### config.mk
export PLATFORM = asap7
export DESIGN_NAME = ddr3_burst_arbiter
export DESIGN_NICKNAME = d
export VERILOG_FILES = /design/src/rtl/ddr3_burst_arbiter.sv
export SDC_FILE = /design/constraint.sdc
export NUM_CORES = 1
export LEC_CHECK = 0
export ABC_AREA = 1
export BUFFER_PORTS_ARGS = -buffer_cell BUFx3_ASAP7_75t_R
export CORE_MARGIN = 1.2
export CORE_UTILIZATION = 45
export CORNER = TC
export DETAILED_ROUTE_END_ITERATION = 6
export HOLD_SLACK_MARGIN = 12.0
export PLACE_DENSITY_LB_ADDON = 0.05
export SLEW_MARGIN = 25
export SYNTH_ARGS = -nofsm -noshare
export SYNTH_HDL_FRONTEND = slang
export SYNTH_SLANG_ARGS = --single-unit
### constraint.sdc
# times in ps, capacitances in fF
create_clock -name sys_clk -period 364 [get_ports sys_clk]
set_input_delay 18.2 -clock sys_clk [delete_from_list [all_inputs] [get_ports sys_clk]]
set_output_delay 18.2 -clock sys_clk [all_outputs]
set_load 5 [all_outputs]
### src/rtl/ddr3_burst_arbiter.sv
// Write/read burst arbiter for a DDR3 ring buffer: one outstanding burst, alternating ties.
// Optional completion watchdog enabled by defining ARB_TIMEOUT_EN.
module ddr3_burst_arbiter #(
    parameter int                ADDR_W      = 28,
    parameter logic [ADDR_W-1:0] BASE_ADDR   = '0,
    parameter int                BURST_INC   = 8,
    parameter int                RING_BURSTS = 1024,
    parameter int                CNT_W       = 11,
    parameter int                RD_START_TH = 512,
    parameter int                TIMEOUT_CYC = 1024
) (
    input  logic              sys_clk,
    input  logic              sys_rst_n,
    input  logic              wr_req,
    input  logic              rd_req,
    input  logic              flush,
    output logic              cmd_valid,
    input  logic              cmd_ready,
    output logic              cmd_rw,
    output logic [ADDR_W-1:0] cmd_addr,
    input  logic              done,
    output logic              wr_ack,
    output logic              rd_ack,
    output logic [CNT_W-1:0]  fill,
    output logic              full,
    output logic              empty,
    output logic              play_en,
    output logic              timeout_err,
    output logic [1:0]        dbg_state_o
);

    localparam logic [1:0] S_IDLE = 2'd0;
    localparam logic [1:0] S_CMD  = 2'd1;
    localparam logic [1:0] S_WAIT = 2'd2;

    localparam logic [ADDR_W-1:0] INC       = ADDR_W'(BURST_INC);
    localparam logic [ADDR_W-1:0] LAST_ADDR = BASE_ADDR + ADDR_W'((RING_BURSTS - 1) * BURST_INC);
    localparam logic [CNT_W-1:0]  FILL_MAX  = CNT_W'(RING_BURSTS);
    localparam logic [CNT_W-1:0]  START_TH  = CNT_W'(RD_START_TH);

    // Handshake: a command transfers on a cycle where cmd_valid && cmd_ready; cmd_valid,
    // cmd_rw and cmd_addr stay frozen until then.
    logic [1:0]        state_q, state_d;
    logic              cmd_valid_q, cmd_valid_d;
    logic              cmd_rw_q, cmd_rw_d;
    logic [ADDR_W-1:0] cmd_addr_q, cmd_addr_d;
    logic              wr_ack_q, wr_ack_d;
    logic              rd_ack_q, rd_ack_d;
    logic [ADDR_W-1:0] wr_ptr_q, wr_ptr_d;
    logic [ADDR_W-1:0] rd_ptr_q, rd_ptr_d;
    logic [CNT_W-1:0]  fill_q, fill_d;
    logic              full_q, full_d;
    logic              empty_q, empty_d;
    logic              play_en_q, play_en_d;
    logic              flushed_q, flushed_d;
    logic              last_wr_q, last_wr_d;
    logic              wr_elig, rd_elig, pick_rd, wr_hs, rd_hs;

`ifdef ARB_TIMEOUT_EN
    localparam int               TMO_W    = $clog2(TIMEOUT_CYC + 1);
    localparam logic [TMO_W-1:0] TMO_LAST = TMO_W'(TIMEOUT_CYC - 1);
    logic [TMO_W-1:0] tmo_cnt_q, tmo_cnt_d;
    logic             timeout_err_q, timeout_err_d;
`endif

    function automatic logic [ADDR_W-1:0] ptr_next(input logic [ADDR_W-1:0] p);
        return (p == LAST_ADDR) ? BASE_ADDR : p + INC;
    endfunction

    always_comb begin
        state_d     = state_q;
        cmd_valid_d = cmd_valid_q;
        cmd_rw_d    = cmd_rw_q;
        cmd_addr_d  = cmd_addr_q;
        wr_ack_d    = 1'b0;
        rd_ack_d    = 1'b0;
        wr_ptr_d    = wr_ptr_q;
        rd_ptr_d    = rd_ptr_q;
        fill_d      = fill_q;
        play_en_d   = play_en_q;
        flushed_d   = flushed_q | flush;
        last_wr_d   = last_wr_q;
        pick_rd     = 1'b0;
`ifdef ARB_TIMEOUT_EN
        tmo_cnt_d     = (state_q == S_WAIT) ? tmo_cnt_q + 1'b1 : '0;
        timeout_err_d = timeout_err_q;
`endif

        wr_elig = wr_req && !full_q;
        rd_elig = rd_req && !empty_q && play_en_q;
        wr_hs   = (state_q == S_CMD) && cmd_ready && !cmd_rw_q;
        rd_hs   = (state_q == S_CMD) && cmd_ready && cmd_rw_q;

        case (state_q)
            S_IDLE: begin
                if (wr_elig || rd_elig) begin
                    // On a tie, read wins only if the previous grant was a write.
                    pick_rd     = rd_elig && (!wr_elig || last_wr_q);
                    state_d     = S_CMD;
                    cmd_valid_d = 1'b1;
                    cmd_rw_d    = pick_rd;
                    cmd_addr_d  = pick_rd ? rd_ptr_q : wr_ptr_q;
                    last_wr_d   = !pick_rd;
                end
            end
            S_CMD: begin
                if (cmd_ready) begin
                    state_d     = S_WAIT;
                    cmd_valid_d = 1'b0;
                    wr_ack_d    = !cmd_rw_q;
                    rd_ack_d    = cmd_rw_q;
                end
            end
            S_WAIT: begin
                if (done) begin
                    state_d = S_IDLE;
                end
`ifdef ARB_TIMEOUT_EN
                else if (tmo_cnt_q == TMO_LAST) begin
                    state_d       = S_IDLE;
                    timeout_err_d = 1'b1;
                end
`endif
            end
            default: state_d = S_IDLE;
        endcase

        if (wr_hs) begin
            wr_ptr_d = ptr_next(wr_ptr_q);
            fill_d   = fill_q + 1'b1;
        end else if (rd_hs) begin
            rd_ptr_d = ptr_next(rd_ptr_q);
            fill_d   = fill_q - 1'b1;
        end

        full_d  = (fill_d == FILL_MAX);
        empty_d = (fill_d == '0);

        if (flush || fill_d >= START_TH) begin
            play_en_d = 1'b1;
        end
        // End of stream: the read that drains a flushed ring stops playout, unless a new
        // flush lands on that very cycle.
        if (rd_hs && fill_q == CNT_W'(1) && flushed_q && !flush) begin
            play_en_d = 1'b0;
            flushed_d = 1'b0;
        end
    end

    always_ff @(posedge sys_clk or negedge sys_rst_n) begin
        if (!sys_rst_n) begin
            state_q     <= S_IDLE;
            cmd_valid_q <= 1'b0;
            cmd_rw_q    <= 1'b0;
            cmd_addr_q  <= BASE_ADDR;
            wr_ack_q    <= 1'b0;
            rd_ack_q    <= 1'b0;
            wr_ptr_q    <= BASE_ADDR;
            rd_ptr_q    <= BASE_ADDR;
            fill_q      <= '0;
            full_q      <= 1'b0;
            empty_q     <= 1'b1;
            play_en_q   <= 1'b0;
            flushed_q   <= 1'b0;
            last_wr_q   <= 1'b0;
        end else begin
            state_q     <= state_d;
            cmd_valid_q <= cmd_valid_d;
            cmd_rw_q    <= cmd_rw_d;
            cmd_addr_q  <= cmd_addr_d;
            wr_ack_q    <= wr_ack_d;
            rd_ack_q    <= rd_ack_d;
            wr_ptr_q    <= wr_ptr_d;
            rd_ptr_q    <= rd_ptr_d;
            fill_q      <= fill_d;
            full_q      <= full_d;
            empty_q     <= empty_d;
            play_en_q   <= play_en_d;
            flushed_q   <= flushed_d;
            last_wr_q   <= last_wr_d;
        end
    end

`ifdef ARB_TIMEOUT_EN
    always_ff @(posedge sys_clk or negedge sys_rst_n) begin
        if (!sys_rst_n) begin
            tmo_cnt_q     <= '0;
            timeout_err_q <= 1'b0;
        end else begin
            tmo_cnt_q     <= tmo_cnt_d;
            timeout_err_q <= timeout_err_d;
        end
    end
    assign timeout_err = timeout_err_q;
`else
    assign timeout_err = 1'b0;
`endif

    assign cmd_valid   = cmd_valid_q;
    assign cmd_rw      = cmd_rw_q;
    assign cmd_addr    = cmd_addr_q;
    assign wr_ack      = wr_ack_q;
    assign rd_ack      = rd_ack_q;
    assign fill        = fill_q;
    assign full        = full_q;
    assign empty       = empty_q;
    assign play_en     = play_en_q;
    assign dbg_state_o = state_q;

endmodule

### Word level (Yosys, flattened, before mapping)

Cells that the tools add are included.

* output and inout port bits: 49
* register bits after elaboration: 106
* logic and storage cells: 76

* muxes and demuxes: 19
* add/subtract/negate cells: 4
* equality and inequality tests: 9
* $lt $le $gt $ge: 1
* reductions and logical operators: 27
* bitwise logic cells: 2

Operator list (count)
* 28-bit 2-to-1 mux: 3
* 28-bit by 4-bit adder with 28-bit output (second input constant): 2
* 28-bit by 13-bit == test with 1-bit output (second input constant): 2
* 11-bit 2-to-1 mux: 2
* 11-bit by 1-bit adder with 11-bit output (second input constant): 1
* 11-bit by 1-bit == test with 1-bit output (second input constant): 1
* 11-bit == test (second input constant): 1
* 11-bit by 10-bit greater-or-equal comparator with 1-bit output (second input constant): 1
* 11-bit logical NOT: 1
* 11-bit by 1-bit subtractor with 11-bit output (second input constant): 1
* 1-bit logical AND: 10
* 1-bit 2-to-1 mux: 9
* 1-bit logical NOT: 6
* 2-bit 2-to-1 mux: 3
* 2-bit != test (second input constant): 3
* 2-bit one-hot mux with 3 select lines: 1
* 3-bit AND reduction: 2
* 2-bit AND reduction: 2
* 2-bit nonzero test: 2
* 1-bit logical OR: 3
* 2-bit by 1-bit == test with 1-bit output (second input constant): 1
* 2-bit == test (second input constant): 1
* 2-bit logical NOT: 1
* 1-bit one-hot mux with 2 select lines: 1
* other kinds (2): 2

### Longest topological paths before layout

Gate-level depths: netlist (run 1).

* depth in word-level cells: 9
* depth in mapped cells: 11

### Worst setup path after synthesis (run 1)

Ideal clock, no wire load.

* path type: flip-flop to flip-flop
* start: register cmd_rw_q (netlist: cmd_rw)
* end: register play_en_q (netlist: play_en)
* stages on the path, launching flop included: 11
* buffers on the path: 0
* required time: 340.3 ps
* clock period less this slack: 319.9 ps
* arrival time: 296.2 ps
* setup time: 23.7 ps
* path slack: 44.1 ps
* cell sequence: DFFASRHQNx1 -> INVx3 -> NAND2x1 -> NOR2x2 -> NAND2x2 -> INVx1 -> AND3x1 -> NOR2x1 -> XOR2x2 -> NOR2x1 -> AOI21x1

* word-level cells in the longest chain between the ends: 6
* elaborated cells between the ends (all ways): 12
* those cells by class: order compare: 1; mux: 3; reduce/logical: 8

Ends and longest elaborated chain
* from (decl): line 45 `logic cmd_rw_q, cmd_rw_d;`
* from (signal assigned): line 169 `cmd_rw_q <= cmd_rw_d;`
* 1-bit logical AND or 1-bit logical NOT (tied branches): line 92, 91
* 11-bit 2-to-1 mux or 1-bit logical AND (tied branches): line 131, 91
* 11-bit 2-to-1 mux *: line 128 `if (wr_hs) begin`
* via fill_d[10]: line 51 `logic [CNT_W-1:0] fill_q, fill_d;`
* 11-bit by 10-bit greater-or-equal comparator with 1-bit output *: line 139 `if (flush || fill_d >= START_TH) begin`
* 1-bit logical OR *: line 139
* 2-bit nonzero test (no source line) *
* to (signal assigned): line 178 `play_en_q <= play_en_d;`
* to (decl): line 54 `logic play_en_q, play_en_d;`

Mark *: on every way through the listed nets, which the timed path passes. The rest lies on a longest branch.
A chain may end at the register's enable or synchronous reset.

### Final worst setup path (run 1)

* start: register state_q[1] (netlist: dbg_state_o[1])
* end: register wr_ptr_q[26]

* word-level cells in the longest chain between the ends: 3

Ends and longest elaborated chain
* from (decl): line 43 `logic [1:0] state_q, state_d;`
* from (signal assigned): line 167 `state_q <= state_d;`
* 2-bit by 1-bit == test with 1-bit output: line 91 `wr_hs = (state_q == S_CMD) && cmd_ready && !cmd_rw_q;`
* 1-bit logical AND (2 in series): line 91
* to (signal assigned): line 173 `wr_ptr_q <= wr_ptr_d;`
* to (decl): line 49 `logic [ADDR_W-1:0] wr_ptr_q, wr_ptr_d;`

Every way passes these cells.

==> results of run 1 <==
==> layer usage <==
| metal | part of all wire (%) | up-vias | wire length (um) |
|---|---|---|---|
| M6 | 0 | 0 | 0 |
| M2 | 39 | 3117 | 654 |
| M1 | - | 2021 | - |
| M7 | 0 | - | 0 |
| M4 | 6.1 | 45 | 102 |
| M3 | 52 | 254 | 884 |
| M5 | 2.6 | 0 | 43 |
==> layout make-up <==
| class | instances | area [um^2] |
|---|---|---|
| clock buffers | 13 | 1.41 |
| clock inverters | 3 | 0.292 |
| fillers | 969 | 81.7 |
| inverters | 119 | 5.37 |
| multi-input cells | 332 | 37.1 |
| flip-flops and latches | 97 | 36.8 |
| well taps | 98 | 2.86 |
| tie cells | 101 | 4.42 |
| repair buffers | 75 | 6.47 |
==> metrics by stage <==
step	instance area [um^2]	utilization [%]	cells	setup WS [ps]
after floorplan	85.5	-	668	44.1
after global placement	92.0	52.1	808	38.3
after detailed placement	92.0	52.1	808	32.3
after CTS	94.7	53.7	838	25.1
after global routing	94.7	53.7	838	10.6
final	94.7	53.7	838	26.1
==> how the worst min path moves through the flow <==
stage                endpoint  cells after the start  slack, ps  startpoint
2_1_floorplan           empty                      0         -8   sys_rst_n
3_3_place_gp     cmd_addr[19]                      1         33   sys_rst_n
3_5_place_dp     cmd_addr[23]                      1         34   sys_rst_n
4_1_cts        dbg_state_o[0]                      5         14   cmd_ready
5_1_grt        dbg_state_o[0]                      5         15   cmd_ready
6_report               cmd_rw                      5         14   sys_rst_n
==> worst reg2reg max path: cells and delay by family, from the launching register on <==
kind                      cells  stage delay [ps]
xor gates and xnor gates      1               36
and+or+nand+nor               8              192
DFF                           1               95
==> layout by cell type (no fill, tap or decap), drive strengths merged <==
master     synthesis  final
AO221             25     25
AND2              16     16
NOR3              11     11
OR5                1      1
INV              119    122
NOR2              76     76
OAI21             15     15
TIEHI              1     97
AND4               8      8
AOI21             14     14
OR4                6      6
AND5               3      3
OR3                8      8
TIELO              1      4
NAND2             52     52
DFFASRHQN         97     97
AO21              13     13
OA21               9      9
XNOR2              1      1
NAND3             12     12
AND3              23     23
BUF               19     88
XOR2              39     39
==> flip-flops by register name, summed over array words and instances (netlist names) <==
register,count
fill,11
flushed_q,1
wr_ack,1
cmd_valid,1
rd_ack,1
wr_ptr_q,25
cmd_addr,25
cmd_rw,1
last_wr_q,1
play_en,1
rd_ptr_q,25
empty,1
dbg_state_o,2
full,1
==> power by group <==
group	internal (uW)	switching, uW
registers	377	86.0
logic	256	403
clock network	73.1	110
==> logic make-up after synthesis <==
group | after synthesis | share of synthesized area, %
compound gates | 76 | 11.2
xor+xnor | 40 | 7.91
buf+inv | 138 | 8.80
flops | 97 | 45.3
other cells | 2 | 0.108
simple gates | 216 | 26.7
==> impl_metrics.env, run 1 <==
export IMPL_critPathArrivalTime_ps=389
export IMPL_clkTransAtPathRegs_ps=30
export IMPL_grt_pass1_vias=5123
export IMPL_clock_skew_ps=5.26
export IMPL_worst_path_max_delay_cell="DFFASRHQNx1"
export IMPL_r2r_cells=9
export IMPL_worstMarginPinSlew_ps=181
export IMPL_cts_resized=0
export IMPL_grt_first_pass_wirelength_um=2650
export IMPL_fin_total_pwr_uw=1310
export IMPL_drv_cap=0
export IMPL_startpoint_type="register"
export IMPL_drive_gt1_share_pct=23.6
export IMPL_drt_wl_total_um=1680
export IMPL_ys_flop_type="DFFASRHQNx1"
export IMPL_portBuffers=51
export IMPL_grt_usage_pct=8.45
export IMPL_initial_core_util_pct=46.0
export IMPL_busiest_layer="M2"
export IMPL_hold_class="input pin to asynchronous set/reset pin"
export IMPL_postCtsHoldBufs=14
export IMPL_tns_ps=0
export IMPL_crit_required_ps=415
export IMPL_end_kind="register"
export IMPL_synth_most_common_cell="INVx1"
export IMPL_endpoint="wr_ptr_q[26]"
export IMPL_status="complete, no violations"
export IMPL_grt_m4_usage_pct=1.87
export IMPL_cts_sinks=97
export IMPL_r2r_start="dbg_state_o[1]"
export IMPL_cts_root_buffer_cell="BUFx4"
export IMPL_core_area_um2=176
export IMPL_clockBufferDepth=2
export IMPL_cp_max_fo=7
export IMPL_cts_htree_levels=3
export IMPL_synth_area_um2=81.2
export IMPL_fmax_ghz=2.96
export IMPL_vias=5437
export IMPL_postSynthCellCount=569
export IMPL_grt_overflow=0
export IMPL_synth_cells_most_frequent="INVx1, DFFASRHQNx1, NOR2x1, NAND2x1, XOR2x2"
export IMPL_cpPeakStageDelay_ps=95
export IMPL_die_area_um2=251
export IMPL_peakVddDrop_v=0.00318
export IMPL_path_depth=9
export IMPL_synth_area_leaders="DFFASRHQNx1, XOR2x2, NOR2x1, INVx1, NAND2x1"
export IMPL_clk_latency_ps=67
export IMPL_cpMostUsedCell="NAND2x2"
export IMPL_drtPass1Iterations=4
export IMPL_ys_seq_area_share_pct=45.3
export IMPL_tritoncts="built"
export IMPL_syn_to_final_growth_pct=16.7
export IMPL_die_w_um=15.8
export IMPL_rrSetupSlack_ps=26
export IMPL_powerDensity_mw_per_mm2=13800
export IMPL_avgViaCountPerCell=6.49
export IMPL_finalMaxSlewViolations=0
export IMPL_ios=56
export IMPL_yosysTopAreaCellShare_pct=45.3
export IMPL_antenna_cells=0
export IMPL_drc=0
export IMPL_p_leak_uw=0.0653
export IMPL_postCtsSetupBuffers=0
export IMPL_ys_warn_count=1
export IMPL_nets=742
export IMPL_synthArstFlopShare_pct=100
export IMPL_rr_endpoint="wr_ptr_q[26]"
export IMPL_setup_violations=0
export IMPL_ys_ff_latch=97
export IMPL_crit_buf_inv=0
export IMPL_critPathTopFamily="simple AND/OR/NAND/NOR gates"
export IMPL_use_m2_pct=18.5
export IMPL_die_h_um=15.8
export IMPL_cts_buffers=9
export IMPL_final_hold_viol_count=0
export IMPL_path_class="register to register"
export IMPL_period_minus_slack_ps=338
export IMPL_globalplace_congestion=0.586
export IMPL_synth_cell_type_count=30
export IMPL_synth_area_leader_cell="DFFASRHQNx1"
export IMPL_wl_per_cell_um=2.01
export IMPL_path_cells="NAND2x2, NOR2x2, NAND2x2, NOR2x2, NAND2x2, NOR2x2, NAND2x2, NOR2x1, XOR2x2"
export IMPL_critPathLaunch="dbg_state_o[1]"
export IMPL_worst_slew_margin_rel_pct=43.4
export IMPL_grt_max_degree=39
export IMPL_hpwl_um=1270
export IMPL_drtIter0Drc=121
export IMPL_min_period_over_period_pct=92.8
export IMPL_grtUsagem3_pct=18.3
export IMPL_ant_nets=0
export IMPL_rsz0062_at_grt="no"
export IMPL_holdWs_ps=14.4
export IMPL_syn_area_per_cell_um2=0.143
export IMPL_rows=49
Power figures use the tool's default switching activity.
==> inputs of run 2 (changes only) <==
- clock period: 364 -> 430 ps (I/O delays scaled with it)
==> run 2 against run 1 <==
- final cell count decreased by 0.60%
- critical path depth rose by 1
- wire length down 3.1%
- largest cell class unchanged
==> impl_metrics.env, run 2 (synthesized netlist as in run 1, its figures left out) <==
export IMPL_clk_latency_ps=67
export IMPL_portBuffers=51
export IMPL_rr_endpoint="play_en"
export IMPL_die_w_um=15.8
export IMPL_end_kind="register"
export IMPL_clock_skew_ps=5.00
export IMPL_power_share_switching_pct=45.0
export IMPL_placed_cell_area_um2=91.6
export IMPL_grt_pass1_vias=5003
export IMPL_wl_per_cell_um=1.96
export IMPL_grt_overflow=0
export IMPL_setup_ws_ps=75.7
export IMPL_min_period_over_period_pct=82.4
export IMPL_drtIter0Drc=185
export IMPL_syn_to_final_growth_pct=16.5
export IMPL_drive_gt1_share_pct=23.1
export IMPL_grt_first_pass_wirelength_um=2580
export IMPL_rrSetupSlack_ps=76
export IMPL_final_hold_viol_count=0
export IMPL_worst_slew_margin_rel_pct=42.0
export IMPL_fmax_ghz=2.82
export IMPL_final_common_cell="INVx1"
export IMPL_drt_wl_total_um=1630
export IMPL_switchingPower_uw=500
export IMPL_finalMaxSlewViolations=0
export IMPL_drv_cap=0
export IMPL_regArea_um2=36.8
export IMPL_grt_max_degree=36
export IMPL_path_class="register to register"
export IMPL_seqPwrFrac_pct=35.6
export IMPL_cts_root_buffer_cell="BUFx4"
export IMPL_r2r_start="dbg_state_o[0]"
export IMPL_status="complete, no violations"
export IMPL_hpwl_um=1220
export IMPL_final_core_util_pct=53.6
export IMPL_nets=737
export IMPL_endpoint="play_en"
export IMPL_antenna_cells=0
export IMPL_p_leak_uw=0.0651
export IMPL_clkTransAtPathRegs_ps=30
export IMPL_critPathArrivalTime_ps=403
export IMPL_cp_max_fo=16
export IMPL_cts_resized=0
export IMPL_post_route_cell_area_um2=94.5
export IMPL_powerDensity_mw_per_mm2=11800
export IMPL_cts_htree_levels=3
export IMPL_period_minus_slack_ps=354
export IMPL_drtPass1Iterations=4
export IMPL_startpoint_type="register"
export IMPL_ios=56
export IMPL_r2r_cells=10
export IMPL_mostFrequentLayoutCells="INVx1, DFFASRHQNx1, TIEHIx1"
export IMPL_worstMarginPinSlew_ps=186
export IMPL_crit_required_ps=478
export IMPL_drc=0
export IMPL_hold_class="input pin to asynchronous set/reset pin"
export IMPL_die_area_um2=251
export IMPL_tritoncts="built"
export IMPL_cts_sinks=97
export IMPL_core_area_um2=176
export IMPL_initial_core_util_pct=46.0
export IMPL_rows=49
export IMPL_fin_total_pwr_uw=1110
export IMPL_fillers=987
export IMPL_globalplace_congestion=0.550
export IMPL_setup_violations=0
export IMPL_rsz0062_at_grt="no"
export IMPL_vias=5283
export IMPL_post_place_ws_ps=75.6
export IMPL_internal_power_uw=611
export IMPL_critPathLaunch="dbg_state_o[0]"
export IMPL_avgViaCountPerCell=6.34
export IMPL_cts_buffers=9
export IMPL_peakVddDrop_v=0.00343
export IMPL_clockBufferDepth=2
export IMPL_clkPwrFrac_pct=15.3
export IMPL_grt_usage_pct=8.21
export IMPL_die_h_um=15.8
export IMPL_combPwrFrac_pct=49.0
export IMPL_tns_ps=0
export IMPL_ant_nets=0
export IMPL_multiInputGateArea_um2=37.1
[run 2: cell types whose count changed in the layout (fill, tap and decap cells not counted)]
cell | previous run | this run
BUFx10 | 0 | 3
BUFx2 | 16 | 14
BUFx3 | 59 | 56
BUFx6f | 2 | 1
BUFx8 | 2 | 1
INVx3 | 2 | 3
INVx4 | 2 | 0
[run 2: worst min path at each step]
stage / start / to / slack [ps] / cells past startpoint
after floorplan: sys_rst_n / empty / -5 / 0
after global placement: done / dbg_state_o[1] / 47 / 3
after detailed placement: done / dbg_state_o[1] / 47 / 3
after CTS: cmd_ready / cmd_valid / 14 / 4
after global routing: cmd_ready / cmd_valid / 14 / 4
final: sys_rst_n / rd_ptr_q[23] / 13 / 4
[run 2: metal layers]
layer  routed length [um]  global-route usage [%]
M2                    641                    17.9
M3                    849                    17.8
M4                     94                    1.90
M5                     46                    2.16
M6                      0                       0
M7                      0                       0
[run 2: critical path, stage by stage (launching register included)]
cell and delay, ps:
DFFASRHQNx1 100, INVx3 29, NAND2x2 14, NOR2x2 43
NAND2x2 18, INVx1 18, AND3x1 28, NOR2x1 13
XOR2x2 42, NOR2x1 14, AOI21x1 12
[run 2: stage by stage]
| stage | std cells | hold WS, ps |
|---|---|---|
| after global routing | 833 | 14.1 |
| after global placement | 804 | 47.1 |
| final | 833 | 12.5 |
| after detailed placement | 804 | 46.7 |
| after CTS | 833 | 13.6 |
| after floorplan | 668 | -5.17 |
[run 2: power by group through the flow]
stage	logic, uW	clock network (uW)	registers, uW
after global placement	543	0	403
after CTS	551	173	397
after floorplan	458	0	376
after global routing	574	181	402
after detailed placement	545	0	404
final	545	170	396
[run 2: timing repair]
| item | 4_1_cts | 5_1_grt |
|---|---|---|
| endpoints found under the setup margin | 0 | 0 |
| hold buffers | 13 | 0 |
| endpoints found under the hold margin | 72 | 0 |
| setup buffers | 0 | 0 |
[run 2: cell type report]
cell class              count  share of cell area [%]
repair buffers             70                    6.34
clock inverters             2                   0.201
inverters                 119                    5.68
tie cells                 101                    4.67
clock buffers              14                    1.88
well taps                  98                    3.02
multi-input cells         332                    39.3
flip-flops and latches     97                    38.9
==> inputs of run 3 (changes only) <==
- ABC_AREA: 1 -> 0
- clock period: 430 -> 350 ps (I/O delays scaled with it)
==> run 3 against run 2 <==
- wire length is 9.7% lower
- highest routed layer unchanged
- sequential share of layout area rose by 1.8 points
- largest power group unchanged
- critical path depth fell by 4
- critical path type unchanged
- maximum frequency grew 2.2%
- area after synthesis fell by 9.2%
- flip-flop and latch count unchanged
==> impl_metrics.env, run 3 <==
export IMPL_cts_htree_levels=3
export IMPL_ys_warn_count=1
export IMPL_tritoncts="built"
export IMPL_drtIter0Drc=167
export IMPL_initial_core_util_pct=46.5
export IMPL_drv_cap=0
export IMPL_hpwl_um=1080
export IMPL_p_leak_uw=0.0616
export IMPL_final_core_util_pct=57.1
export IMPL_clock_skew_ps=5.05
export IMPL_antenna_cells=0
export IMPL_clkPwrFrac_pct=13.6
export IMPL_grt_first_pass_wirelength_um=2360
export IMPL_synth_area_leaders="DFFASRHQNx1, XNOR2x2, OAI21x1, INVx1, OA21x2"
export IMPL_critPathLaunch="dbg_state_o[1]"
export IMPL_die_h_um=15.2
export IMPL_critPathTopFamily="simple AND/OR/NAND/NOR gates"
export IMPL_synthArstFlopShare_pct=100
export IMPL_status="complete, no violations"
export IMPL_syn_area_per_cell_um2=0.152
export IMPL_drive_gt1_share_pct=34.6
export IMPL_switchingPower_uw=614
export IMPL_finalMaxSlewViolations=0
export IMPL_drc=0
export IMPL_core_area_um2=158
export IMPL_regArea_um2=36.8
export IMPL_die_w_um=15.2
export IMPL_final_hold_viol_count=0
export IMPL_cts_buffers=9
export IMPL_avgViaCountPerCell=6.57
export IMPL_ys_seq_area_share_pct=49.9
export IMPL_rows=46
export IMPL_startpoint_type="register"
export IMPL_seqPwrFrac_pct=34.9
export IMPL_cpMostUsedCell="OR5x1"
export IMPL_drt_wl_total_um=1470
export IMPL_wl_per_cell_um=1.90
export IMPL_combPwrFrac_pct=51.5
export IMPL_synth_cell_type_count=33
export IMPL_internal_power_uw=926
export IMPL_yosysTopAreaCellShare_pct=49.9
export IMPL_cts_root_buffer_cell="BUFx4"
export IMPL_grt_pass1_vias=4767
export IMPL_ant_nets=0
export IMPL_path_depth=6
export IMPL_hold_class="input pin to asynchronous set/reset pin"
export IMPL_r2r_cells=6
export IMPL_ys_flop_type="DFFASRHQNx1"
export IMPL_holdWs_ps=16.2
export IMPL_synth_area_um2=73.7
export IMPL_synth_most_common_cell="DFFASRHQNx1"
export IMPL_min_period_over_period_pct=99.0
export IMPL_grt_overflow=0
export IMPL_ys_ff_latch=97
export IMPL_synth_area_leader_cell="DFFASRHQNx1"
export IMPL_fillers=870
export IMPL_path_class="register to register"
export IMPL_clockBufferDepth=2
export IMPL_multiInputGateArea_um2=31.3
export IMPL_postSynthCellCount=484
export IMPL_vias=5088
export IMPL_clkTransAtPathRegs_ps=29
export IMPL_ios=56
export IMPL_drtPass1Iterations=3
export IMPL_worstMarginPinSlew_ps=215
export IMPL_die_area_um2=231
export IMPL_worst_path_max_delay_cell="DFFASRHQNx1"
export IMPL_period_minus_slack_ps=347
export IMPL_crit_required_ps=401
export IMPL_r2r_start="dbg_state_o[1]"
export IMPL_clk_latency_ps=67
export IMPL_fmax_ghz=2.89
export IMPL_peakVddDrop_v=0.00406
export IMPL_mostFrequentLayoutCells="DFFASRHQNx1, TIEHIx1, BUFx3"
export IMPL_crit_buf_inv=1
export IMPL_power_share_switching_pct=39.8
export IMPL_grt_max_degree=51
export IMPL_path_cells="INVx6, OR5x1, OR5x1, OR4x1, OR5x1, XOR2x2"
export IMPL_cp_max_fo=3
export IMPL_globalplace_congestion=0.559
export IMPL_cpPeakStageDelay_ps=84
export IMPL_setup_violations=0
export IMPL_critPathArrivalTime_ps=398
export IMPL_grt_usage_pct=8.04
export IMPL_fin_total_pwr_uw=1540
export IMPL_nets=685
export IMPL_end_kind="register"
export IMPL_cts_resized=0
export IMPL_cts_sinks=97
export IMPL_portBuffers=51
export IMPL_syn_to_final_growth_pct=22.7
export IMPL_rsz0062_at_grt="yes"
export IMPL_worst_slew_margin_rel_pct=32.9
export IMPL_powerDensity_mw_per_mm2=17000
export IMPL_synth_cells_most_frequent="DFFASRHQNx1, INVx1, OAI21x1"
[run 3: worst register-to-register path, delay by kind of cell (launching register included)]
kind | cells | stage delay [ps]
xor+xnor | 1 | 35
flops | 1 | 84
simple gates | 4 | 201
buf+inv | 1 | 13
[run 3: timing repair]
item / in CTS / in global routing
endpoints found under the hold margin: 53 / 0
setup endpoints to repair: 3 / 7
hold buffers: 16 / 0
pin swaps: 2 / 3
gates cloned: 0 / 0
setup buffers: 1 / 5
[run 3: through the flow]
stage                     area [um^2]  worst slack [ps]  setup TNS [ps]  std cells
after floorplan                  78.1             -39.7           -94.8        583
after global placement           86.6              4.60               0        737
after detailed placement         86.6             -1.10           -1.10        737
after CTS                        89.9             0.525               0        770
after global routing             90.4             -2.93           -5.18        775
final                            90.4              3.46               0        775
[run 3: layout make-up]
class                           count  area share [%]
Tap cell                           92            2.97
Sequential cell                    97            40.7
Clock inverter                      2           0.226
Clock buffer                       14            2.02
Multi-Input combinational cell    280            34.7
Timing Repair Buffer              110            10.6
Tie cell                          101            4.89
Inverter                           79            3.90
[run 3: layer usage]
metal,global-route usage (%),vias to the layer above,routed length [um]
M7,0,-,0
M6,0,0,0
M5,2.25,0,39
M4,2.26,50,106
M3,16.2,255,736
M2,18.5,2881,590
M1,-,1902,-
[run 3: final timing paths]
| kind | to | slack [ps] |
|---|---|---|
| setup / recovery | rd_ptr_q[27] | 3 |
| hold / removal | fill[1] | 16 |
| setup reg to reg | rd_ptr_q[27] | 3 |
| hold reg to reg | cmd_valid | 58 |
| max in group asynchronous | empty | 202 |
| min in group sys_clk | cmd_valid | 19 |
[run 3: cells by family (layout without fill, tap and decap cells)]
| kind of cell | after synthesis | in the layout | synth area share, % |
|---|---|---|---|
| xor+xnor | 49 | 49 | 10.7 |
| buf+inv | 105 | 205 | 7.46 |
| compound gates | 113 | 113 | 16.4 |
| other cells | 2 | 101 | 0.119 |
| flops | 97 | 97 | 49.9 |
| simple gates | 118 | 118 | 15.4 |
[run 3: power groups by stage]
stage	Sequential [uW]	Clock, uW	Combinational (uW)
finish	537	210	793
global route	545	224	831
floorplan	526	0	601
detailed placement	548	0	781
global placement	546	0	779
CTS	538	214	792
